[src/rtl/signed_range_iter.sv]
// signed_range_iter: hardware form of `for (i = first; i <= limit; i += step)`
// with two's-complement signed semantics. One command in, a valid/ready stream
// of indices out, then a one-cycle done pulse (with err for step <= 0).
// Optional macro SIGNED_RANGE_ITER_COUNT_EN adds a saturating beat counter
// output iter_count.
//
// state | meaning
// IDLE  | waiting for a command, cmd_ready high
// RUN   | presenting indices, idx_valid high
// FIN   | done (and err if rejected) pulse for one cycle
module signed_range_iter #(
    parameter int WIDTH = 32,
    parameter int CNT_W = 16
) (
    input  logic             clk,
    input  logic             rst,
    input  logic             cmd_valid,
    output logic             cmd_ready,
    input  logic [WIDTH-1:0] cmd_first,
    input  logic [WIDTH-1:0] cmd_limit,
    input  logic [WIDTH-1:0] cmd_step,
    output logic             idx_valid,
    input  logic             idx_ready,
    output logic [WIDTH-1:0] idx_data,
    output logic             idx_last,
    output logic             done,
    output logic             err
`ifdef SIGNED_RANGE_ITER_COUNT_EN
    ,
    output logic [CNT_W-1:0] iter_count
`endif
);

    typedef enum logic [1:0] {
        S_IDLE = 2'd0,
        S_RUN  = 2'd1,
        S_FIN  = 2'd2
    } state_t;

    state_t             state_q, state_d;
    logic               cmd_ready_q, cmd_ready_d;
    logic               idx_valid_q, idx_valid_d;
    logic               idx_last_q, idx_last_d;
    logic [WIDTH-1:0]   idx_data_q, idx_data_d;
    logic [WIDTH-1:0]   limit_q, limit_d;
    logic [WIDTH-1:0]   step_q, step_d;
    logic               done_q, done_d;
    logic               err_q, err_d;

    // One extra bit of headroom so that index + step past the signed maximum
    // compares as greater than any limit instead of wrapping negative.
    logic signed [WIDTH:0] cur_ext, step_ext, limit_ext, nxt_ext, nxt2_ext;
    logic signed [WIDTH:0] cmd_first_ext, cmd_step_ext, cmd_limit_ext, cmd_nxt_ext;

    always_comb begin
        cur_ext       = {idx_data_q[WIDTH-1], idx_data_q};
        step_ext      = {step_q[WIDTH-1], step_q};
        limit_ext     = {limit_q[WIDTH-1], limit_q};
        nxt_ext       = cur_ext + step_ext;
        // Only used when nxt_ext <= limit, so its low WIDTH bits are exact.
        nxt2_ext      = {nxt_ext[WIDTH-1], nxt_ext[WIDTH-1:0]} + step_ext;
        cmd_first_ext = {cmd_first[WIDTH-1], cmd_first};
        cmd_step_ext  = {cmd_step[WIDTH-1], cmd_step};
        cmd_limit_ext = {cmd_limit[WIDTH-1], cmd_limit};
        cmd_nxt_ext   = cmd_first_ext + cmd_step_ext;
    end

`ifdef SIGNED_RANGE_ITER_COUNT_EN
    logic [CNT_W-1:0] cnt_q, cnt_d;
    assign iter_count = cnt_q;
`endif

    // Next-state and next-output computation for the sequencer.
    always_comb begin
        state_d     = state_q;
        cmd_ready_d = cmd_ready_q;
        idx_valid_d = idx_valid_q;
        idx_last_d  = idx_last_q;
        idx_data_d  = idx_data_q;
        limit_d     = limit_q;
        step_d      = step_q;
        done_d      = 1'b0;
        err_d       = 1'b0;
`ifdef SIGNED_RANGE_ITER_COUNT_EN
        cnt_d       = cnt_q;
`endif
        case (state_q)
            S_IDLE: begin
                cmd_ready_d = 1'b1;
                if (cmd_valid && cmd_ready_q) begin
                    cmd_ready_d = 1'b0;
                    limit_d     = cmd_limit;
                    step_d      = cmd_step;
`ifdef SIGNED_RANGE_ITER_COUNT_EN
                    cnt_d       = '0;
`endif
                    if (cmd_step_ext <= 0) begin
                        state_d = S_FIN;
                        done_d  = 1'b1;
                        err_d   = 1'b1;
                    end else if (cmd_first_ext > cmd_limit_ext) begin
                        state_d = S_FIN;
                        done_d  = 1'b1;
                    end else begin
                        state_d     = S_RUN;
                        idx_valid_d = 1'b1;
                        idx_data_d  = cmd_first;
                        idx_last_d  = (cmd_nxt_ext > cmd_limit_ext);
                    end
                end
            end
            S_RUN: begin
                if (idx_ready) begin
`ifdef SIGNED_RANGE_ITER_COUNT_EN
                    if (cnt_q != {CNT_W{1'b1}}) begin
                        cnt_d = cnt_q + {{(CNT_W-1){1'b0}}, 1'b1};
                    end
`endif
                    if (idx_last_q) begin
                        state_d     = S_FIN;
                        idx_valid_d = 1'b0;
                        idx_last_d  = 1'b0;
                        done_d      = 1'b1;
                    end else begin
                        idx_data_d = nxt_ext[WIDTH-1:0];
                        idx_last_d = (nxt2_ext > limit_ext);
                    end
                end
            end
            S_FIN: begin
                state_d     = S_IDLE;
                cmd_ready_d = 1'b1;
            end
            default: begin
                state_d     = S_IDLE;
                cmd_ready_d = 1'b1;
                idx_valid_d = 1'b0;
                idx_last_d  = 1'b0;
            end
        endcase
    end

    // State and registered outputs; reset abandons any sequence in flight.
    always_ff @(posedge clk) begin
        if (rst) begin
            state_q     <= S_IDLE;
            cmd_ready_q <= 1'b1;
            idx_valid_q <= 1'b0;
            idx_last_q  <= 1'b0;
            idx_data_q  <= '0;
            limit_q     <= '0;
            step_q      <= '0;
            done_q      <= 1'b0;
            err_q       <= 1'b0;
`ifdef SIGNED_RANGE_ITER_COUNT_EN
            cnt_q       <= '0;
`endif
        end else begin
            state_q     <= state_d;
            cmd_ready_q <= cmd_ready_d;
            idx_valid_q <= idx_valid_d;
            idx_last_q  <= idx_last_d;
            idx_data_q  <= idx_data_d;
            limit_q     <= limit_d;
            step_q      <= step_d;
            done_q      <= done_d;
            err_q       <= err_d;
`ifdef SIGNED_RANGE_ITER_COUNT_EN
            cnt_q       <= cnt_d;
`endif
        end
    end

    // cmd_ready is held low while reset is asserted.
    assign cmd_ready = cmd_ready_q & ~rst;
    assign idx_valid = idx_valid_q;
    assign idx_last  = idx_last_q;
    assign idx_data  = idx_data_q;
    assign done      = done_q;
    assign err       = err_q;

endmodule

[config.mk]
export PLATFORM = ihp-sg13g2
export DESIGN_NAME = signed_range_iter
export DESIGN_NICKNAME = d
export VERILOG_FILES = /design/src/rtl/signed_range_iter.sv
export SDC_FILE = /design/constraint.sdc
export NUM_CORES = 1
export LEC_CHECK = 0
export BUFFER_PORTS_ARGS = -buffer_cell sg13g2_buf_2
export CORE_ASPECT_RATIO = 1.1
export CORE_UTILIZATION = 55
export DETAILED_ROUTE_END_ITERATION = 10
export GPL_TIMING_DRIVEN = 0
export PLACE_DENSITY = 0.84
export SLEW_MARGIN = 20
export SYNTH_ARGS = -nofsm -noshare
export SYNTH_HDL_FRONTEND = slang
export SYNTH_SLANG_ARGS = --single-unit
[constraint.sdc]
create_clock -name clk -period 4.4 [get_ports clk]
set_clock_uncertainty 0.15 [all_clocks]
set_input_delay 0.88 -clock clk [delete_from_list [all_inputs] [get_ports clk]]
set_output_delay 0.88 -clock clk [all_outputs]
set_load 0.03 [all_outputs]
; Yosys cells after proc, flatten, opt, wreduce, memory -nomap -nowiden
; Cells that the tools add are included.
[word_totals]
regBits = 103
latchBits = 0
ramBits = 0
rom_bits = 0
in_bits = 100
output_inout_bits = 37
elab_cells = 71
mem_count = 0
[op_classes]
addsub = 3
multipliers = 0
div = 0
magnitude_cmp = 4
n_eq_ne = 8
n_shift = 0
mux = 33
bitwise = 5
reduce_logical = 9
[ops]
columns = op, count
row1 = 32-bit two-way mux, 5
row2 = 32-bit by 32-bit adder with 33-bit output, 2
row3 = 33-bit by 32-bit > comparator with 1-bit output, 2
row4 = 32-bit case mux with 2 select lines, 1
row5 = 32-bit adder, 1
row6 = 32-bit > comparator, 1
row7 = 32-bit by 1-bit <= comparator with 1-bit output (second input constant), 1
row8 = 1-bit two-way mux, 17
row9 = 2-bit != test (second input constant), 6
row10 = 6-bit AND reduction, 2
row11 = 2-bit two-way mux, 5
row12 = 1-bit case mux with 3 select lines, 2
row13 = 5-bit AND reduction, 1
row14 = 1-bit NOT, 4
row15 = 1-bit case mux with 2 select lines, 2
row16 = 2-bit case mux with 2 select lines, 1
row17 = 3-bit AND reduction, 1
row18 = 3-bit OR reduction, 1
row19 = 2-bit by 1-bit equality test with 1-bit output (second input constant), 1
row20 = 2-bit equality test (second input constant), 1
row21 = 2-bit zero test, 1
row22 = 2-bit AND reduction, 1
row23 = 2-bit nonzero test, 1
row24 = 1-bit bitwise AND, 1
row25 = 1-bit logical AND, 1

; Logic depth before layout (Yosys ltp)
; Gate-level depths: netlist (run 1).
[logic_depth]
word_depth = 6
depth_mapped = 30

; Worst setup path after synthesis (run 1)
; OpenSTA, ideal clock, no wires.
[synth_path]
path_type = input to register
start = in cmd_step[0]
end = reg idx_last_q (netlist: idx_last)
arrival_ns = 3.509
required_time_ns = 4.131
setup_slack_ns = 0.622
cell_stages = 24
path_buffers = 4
path_cell_list = buf_4 and2_1 a221oi_1 buf_2 o21ai_1 buf_2 a21oi_1 nor3_2 nor4_2 nor4_1 or4_1 buf_2 a221oi_1 nor4_1 a21oi_1 a21oi_2 o21ai_1 a21oi_1 xnor2_1 nor2_1 or4_1 nand3_1 o21ai_1 a21o_1
[synth_between]
elab_chain_len = 6
word_cells_on_any_way = 9
[synth_lines]
columns = item, line_no
row1 = from (decl), 21  ; input logic [WIDTH-1:0] cmd_step,
row2 = 32-bit by 32-bit adder with 33-bit output, 65  ; cmd_nxt_ext = cmd_first_ext + cmd_step_ext;
row3 = 33-bit by 32-bit > comparator with 1-bit output, 108  ; idx_last_d = (cmd_nxt_ext > cmd_limit_ext);
row4 = 1-bit two-way mux, 101  ; end else if (cmd_first_ext > cmd_limit_ext) begin
row5 = 1-bit two-way mux, 97  ; if (cmd_step_ext <= 0) begin
row6 = 1-bit two-way mux, 90  ; if (cmd_valid && cmd_ready_q) begin
row7 = 1-bit case mux with 3 select lines, 87  ; case (state_q)
row8 = to (signal assigned), 162  ; idx_last_q <= idx_last_d;
row9 = to (decl), 43  ; logic idx_last_q, idx_last_d;
; Several ways; a longest one is shown, not always the timed one. The select of a mux whose other input is x is not followed.
; A chain may end at the register's enable or synchronous reset.

; Worst setup path in the final report (run 1)
[layout_path]
start = reg step_q[2]
end = reg idx_last_q (netlist: idx_last)
[layout_between]
elab_chain_len = 6
[layout_lines]
columns = item, line_no
row1 = from (decl), 46  ; logic [WIDTH-1:0] step_q, step_d;
row2 = from (signal assigned), 165  ; step_q <= step_d;
row3 = 32-bit adder, 59  ; nxt_ext = cur_ext + step_ext;
row4 = 32-bit by 32-bit adder with 33-bit output (*), 61  ; nxt2_ext = {nxt_ext[WIDTH-1], nxt_ext[WIDTH-1:0]} + step_ext;
row5 = 33-bit by 32-bit > comparator with 1-bit output (*), 126  ; idx_last_d = (nxt2_ext > limit_ext);
row6 = 1-bit two-way mux (*), 119  ; if (idx_last_q) begin
row7 = 1-bit two-way mux (*), 113  ; if (idx_ready) begin
row8 = 1-bit case mux with 3 select lines (*), 87
; Every way passes the cells marked *; elsewhere a longest branch is shown, timed or not. The select of a mux whose other input is x is not followed.

==> results of run 1 <==
what timing repair did:
action	CTS	global route
endpoints found under the setup margin	0	1
hold buffers	0	0
gates resized for setup	0	17
setup buffers	0	16
flip-flops by register name, indices dropped and copies added (netlist names):
name and cells:
cmd_ready_q 1, err 1, idx_last 1, limit_q 32, step_q 32, idx_data 32
state_q 2, done 1, idx_valid 1
final timing paths:
| kind | end | slack, ns | depth (start not counted) |
|---|---|---|---|
| min | limit_q[6] | 0.16 | 2 |
| min reg2reg | limit_q[6] | 0.16 | 2 |
| max | idx_last | 0.22 | 27 |
| max reg2reg | idx_last | 0.22 | 27 |
stage by stage:
stage                     total power (W)  instances  setup WS (ns)
after global routing              0.00499       2674        -0.0462
final                             0.00474       2674          0.222
after detailed placement          0.00379       2632         -0.113
after global placement            0.00362       2536          0.122
after CTS                         0.00467       2658          0.113
after floorplan                   0.00316       2482          0.622
cells in the mapped netlist, drive strengths merged:
library cell / count / area share [%]
buf: 312 / 11
a221oi: 63 / 3.4
o21ai: 195 / 6.5
dfrbpq: 103 / 19
nand3: 48 / 1.6
or2: 56 / 1.9
nor3: 96 / 3.4
nand2: 298 / 8.0
nand2b: 55 / 1.8
xor2: 45 / 2.4
a21o: 57 / 2.7
nor2: 215 / 5.9
nor2b: 31 / 1.0
or4: 11 / 0.59
and3: 23 / 1.1
tiehi: 1 / 0.027
nand3b: 19 / 0.89
a21oi: 243 / 8.3
or3: 26 / 1.2
nor4: 41 / 1.8
mux2: 17 / 1.1
mux4: 1 / 0.14
a22oi: 53 / 2.1
nand4: 39 / 1.6
inv: 103 / 2.1
and2: 77 / 2.6
xnor2: 136 / 7.3
and4: 16 / 0.86
area by class of cell:
type	instances	area, um^2	area share, %
buffer	312	3010	10.0
clock buffer	17	749	2.49
clock inverter	9	49.0	0.163
inverter	103	566	1.88
multi-input combinational	1861	18600	61.8
sequential	103	5050	16.8
tie	103	748	2.49
timing repair buffer	166	1330	4.41
logic make-up (layout without fill, tap and decap cells):
kind of cell,Yosys count,after routing
buffers and inverters,415,607
other,1,103
AND/OR/NAND/NOR,1051,1051
AO/OA/AOI/OAI,611,611
flip-flops,103,103
multiplexers,18,18
XOR/XNOR,181,181
power groups by stage:
stage	registers, W	clock network [W]	logic [W]
CTS	0.00152	0.000872	0.00228
global placement	0.00152	0	0.00210
floorplan	0.00156	0	0.00159
finish	0.00152	0.000865	0.00236
global route	0.00153	0.000910	0.00256
detailed placement	0.00153	0	0.00227
per-layer routing:
layer	up-vias	wire (um)	global-route usage [%]
Metal1	8613	-	-
Metal3	1214	31300	21.9
Metal2	8129	33300	35.2
Metal5	-	381	0.0469
Metal4	41	9190	2.51
worst max-delay path: cells and delay by family (launching register included):
kind	cells	cell delay (ns)
AO/OA/AOI/OAI	12	1.64
AND/OR/NAND/NOR	6	1.00
buffers and inverters	7	0.78
XOR/XNOR	2	0.32
flip-flops	1	0.20
==> flow_summary.yaml, run 1 <==
logic_synthesis:
  synth_warnings: 1
  synth_cell_types: 41
  seq_area_frac_synth_pct: 18.6
  synth_area_um2: 27200
  synthXorXnorAreaFrac_pct: 9.68
  syn_area_per_cell_um2: 11.4
  synth_comb_area_leader: "simple AND/OR/NAND/NOR gates"
  synth-compound-area-share_pct: 23.0
  synthMuxAreaShare_pct: 1.28
  ys_seq_elements: 103
  synthCells: 2380
  yosys.area_share.simple_pct: 34.3
min_path:
  min_from: "limit_q[6]"
  worstHoldPathType: "flip-flop to flip-flop"
cts:
  ctsRootBufferMaster: "buf_8"
  cts-buffers-inserted: 17
  clkLatencyLatePin_ns: 0.31
  cts_buffer_depth: 2
  cts_tree: "done"
  cts_max_level: 4
  clk_pin_slew_worst_paths_ns: 0.03
  numClockSinks: 103
finish:
  drive_gt1_share_pct: 8.68
  nets: 2767
  nFillCells: 2766
  finalInstanceArea_um2: 30100
  most-common-layout-cells: "311 x buf_1, 294 x nand2_1, 233 x a21oi_1"
  final_core_util_pct: 61.7
  diodes: 0
  layout_commonest_cell: "buf_1"
  area_delta_synth_final_pct: 10.7
run_status:
  violations: "fanout limit"
  status: "finished with violations"
route:
  postRouteWirelength_mm: 74.2
  routedWlPerCell_um: 27.7
  drtIter0Drc: 1775
  drc: 0
  vias: 18000
  via_per_inst: 6.73
  drt_pass1_iterations: 5
  ant_nets: 0
worst_setup_path:
  cp-end-kind: "flip-flop"
  crit_required_ns: 4.45
  arrival_ns: 4.22
  r2r_start: "step_q[2]"
  crit_path_start_kind: "flip-flop"
  path_class: "flip-flop to flip-flop"
  crit_slowest_cell: "a221oi_1"
  crit_start: "step_q[2]"
  cp_max_fo: 8
  slowest_delay_ns: 0.25
power:
  clkPwrFrac_pct: 18.3
  combinationalPowerShare_pct: 49.7
  ir_drop_uv: 3070
  p_leak_nw: 1310
  seqPwrFrac_pct: 32.0
  p_per_area_nw_per_um2: 158
  internal_power_w: 0.00291
  power_switching_w: 0.00183
  p_sw_share_pct: 38.6
timing:
  worst_pin_slew_ns: 0.346
  relSlewSlack_pct: 86.2
  drv_slew: 0
  tns_ns: 0
  post-route-period-util_pct: 95.0
  holdWs_ns: 0.158
  finalHoldViolCount: 0
  final.min_clock_period_ns: 4.18
  finalSetupViolCount: 0
  max_freq_mhz: 239
  drv_fanout: 1
placement:
  place_area_um2: 29100
  place_congestion: 0.524
  hpwl_mm: 61.5
  portBuffers: 54
floorplanning:
  start_util_pct: 55.8
  die_height_um: 268
  tap_cells: 0
  io-pin-count: 137
  die_area_um2: 66200
  core_um2: 48700
  num_rows: 61
  die_x_um: 247
global_routing:
  grtUsageTotal_pct: 14.5
  antenna_found_initial: 0
  gr-total-overflow: 0
  grt_first_pass_wirelength_mm: 113
  grt_max_degree: 17
  grt_pass1_vias: 16600
job:
  cap_violations: 0
Power figures use the tool's default switching activity.
==> run 2, diff against run 1 <==
Settings changed: CORE_UTILIZATION 55 to 30, PLACE_DENSITY 0.84 to 0.55.
==> flow_summary.yaml, run 2 (same netlist as run 1, synthesis figures left out) <==
route:
  postRouteWirelength_mm: 82.7
  ant_nets: 0
  vias: 17400
  via_per_inst: 6.51
  drt_pass1_iterations: 4
  routedWlPerCell_um: 30.9
  drtIter0Drc: 1072
  drc: 0
placement:
  dp_slack_ns: -0.222
  place_congestion: 0.500
  hpwl_mm: 69.6
  portBuffers: 54
  dp_cells: 2632
floorplanning:
  die_height_um: 351
  io-pin-count: 137
  core_um2: 89900
  die_area_um2: 113000
  die_x_um: 322
  num_rows: 83
  tap_cells: 0
  start_util_pct: 30.2
timing:
  max_freq_mhz: 240
  finalSetupViolCount: 0
  finalHoldViolCount: 0
  drv_slew: 0
  worst_slack_ns: 0.229
  holdWs_ns: 0.160
  relSlewSlack_pct: 85.3
  worst_pin_slew_ns: 0.369
  final.min_clock_period_ns: 4.17
  post-route-period-util_pct: 94.8
  drv_fanout: 1
worst_setup_path:
  r2r-end: "idx_last"
  cp-end-kind: "flip-flop"
  crit_path_start_kind: "input pin"
  r2r_cells: 29
  r2r_start: "step_q[5]"
  reg2reg_setup_slack_ns: 0.24
  path_class: "input pin to flip-flop"
  arrival_ns: 4.13
  cp_max_fo: 8
  crit_required_ns: 4.36
finish:
  fin_cells: 2676
  drive_gt1_share_pct: 8.86
  area_delta_synth_final_pct: 11.0
  layout_commonest_cell: "buf_1"
  nets: 2769
  diodes: 0
  most-common-layout-cells: "313 x buf_1, 294 x nand2_1, 232 x a21oi_1"
  nFillCells: 6216
run_status:
  status: "finished with violations"
  violations: "fanout limit"
min_path:
  min_from: "limit_q[6]"
  hold_end: "limit_q[6]"
  worstHoldPathType: "flip-flop to flip-flop"
  holdPathStages: 2
cts:
  cts_tree: "done"
  numClockSinks: 103
  cts_buffer_depth: 2
  clk_pin_slew_worst_paths_ns: 0.03
  cts-buffers-inserted: 17
  clkLatencyLatePin_ns: 0.23
  cts_max_level: 4
  ctsRootBufferMaster: "buf_16"
global_routing:
  grt_pass1_vias: 16500
  antenna_found_initial: 0
  gr-total-overflow: 0
  grtUsageTotal_pct: 9.39
  grt_max_degree: 17
  grt_first_pass_wirelength_mm: 120
power:
  p_per_area_nw_per_um2: 160
  ir_drop_uv: 3560
  p_leak_nw: 3820
job:
  cap_violations: 0
[run 2: metrics by stage]
stage	setup TNS (ns)	utilization, %	total power [W]	cell area (um^2)
floorplan	0	-	0.00316	27900
global placement	-0.0612	31.6	0.00372	28400
detailed placement	-0.222	32.3	0.00387	29100
CTS	0	33.3	0.00478	29900
global route	-0.00430	33.5	0.00509	30100
finish	0	33.5	0.00481	30100
[run 2: worst max-delay path: stages]
cell and delay (ns):
buf_2 0.07, buf_1 0.17, nor2_1 0.11, a21o_1 0.14, a21oi_1 0.16, nor2_1 0.18, nor3_2 0.24, nor4_2 0.10
buf_1 0.11, nor4_1 0.22, or4_1 0.14, buf_2 0.10, a221oi_1 0.11, nor4_2 0.25, a21oi_2 0.12, a21oi_2 0.12
o21ai_1 0.10, a21oi_1 0.16, xnor2_1 0.14, nor2_1 0.07, or4_1 0.21, nand3_1 0.05, o21ai_1 0.07, a21o_1 0.11
[run 2: routing by layer]
layer / GRT usage (%) / part of all wire (%) / vias to the layer above / wire length [um]
Metal1: - / - / 8605 / -
Metal2: 23.3 / 50 / 8150 / 41500
Metal3: 14.7 / 44 / 656 / 36100
Metal4: 0.372 / 6.2 / 14 / 5140
Metal5: 0 / 0.063 / - / 52
[run 2: final cells by class]
cell class / count / area (um^2) / area share, %
Multi-Input combinational cell: 1861 / 18600 / 61.7
Sequential cell: 103 / 5050 / 16.7
Buffer: 311 / 3010 / 9.99
Timing Repair Buffer: 169 / 1350 / 4.47
Clock buffer: 17 / 771 / 2.56
Tie cell: 103 / 748 / 2.48
Inverter: 103 / 566 / 1.88
Clock inverter: 9 / 49.0 / 0.163
[run 2: what timing repair did]
action,CTS,global route
endpoints found under the setup margin,0,1
setup buffers,0,19
gates resized for setup,0,21
hold buffers,0,0
[run 2: power by group]
| group | internal (W) | switching, W |
|---|---|---|
| Combinational | 0.000897 | 0.00150 |
| Sequential | 0.00147 | 0.0000546 |
| Clock | 0.000564 | 0.000327 |
[run 2: worst max-delay path by stage]
stage,from,to,slack (ns),cells after the start
after floorplan,cmd_step[0],idx_last,0.62,24
after global placement,cmd_step[12],idx_last,-0.06,21
after detailed placement,cmd_first[1],idx_last,-0.22,24
after CTS,cmd_first[1],idx_last,0.04,24
after global routing,cmd_first[11],idx_last,-0.004,21
final,cmd_first[4],idx_last,0.23,24
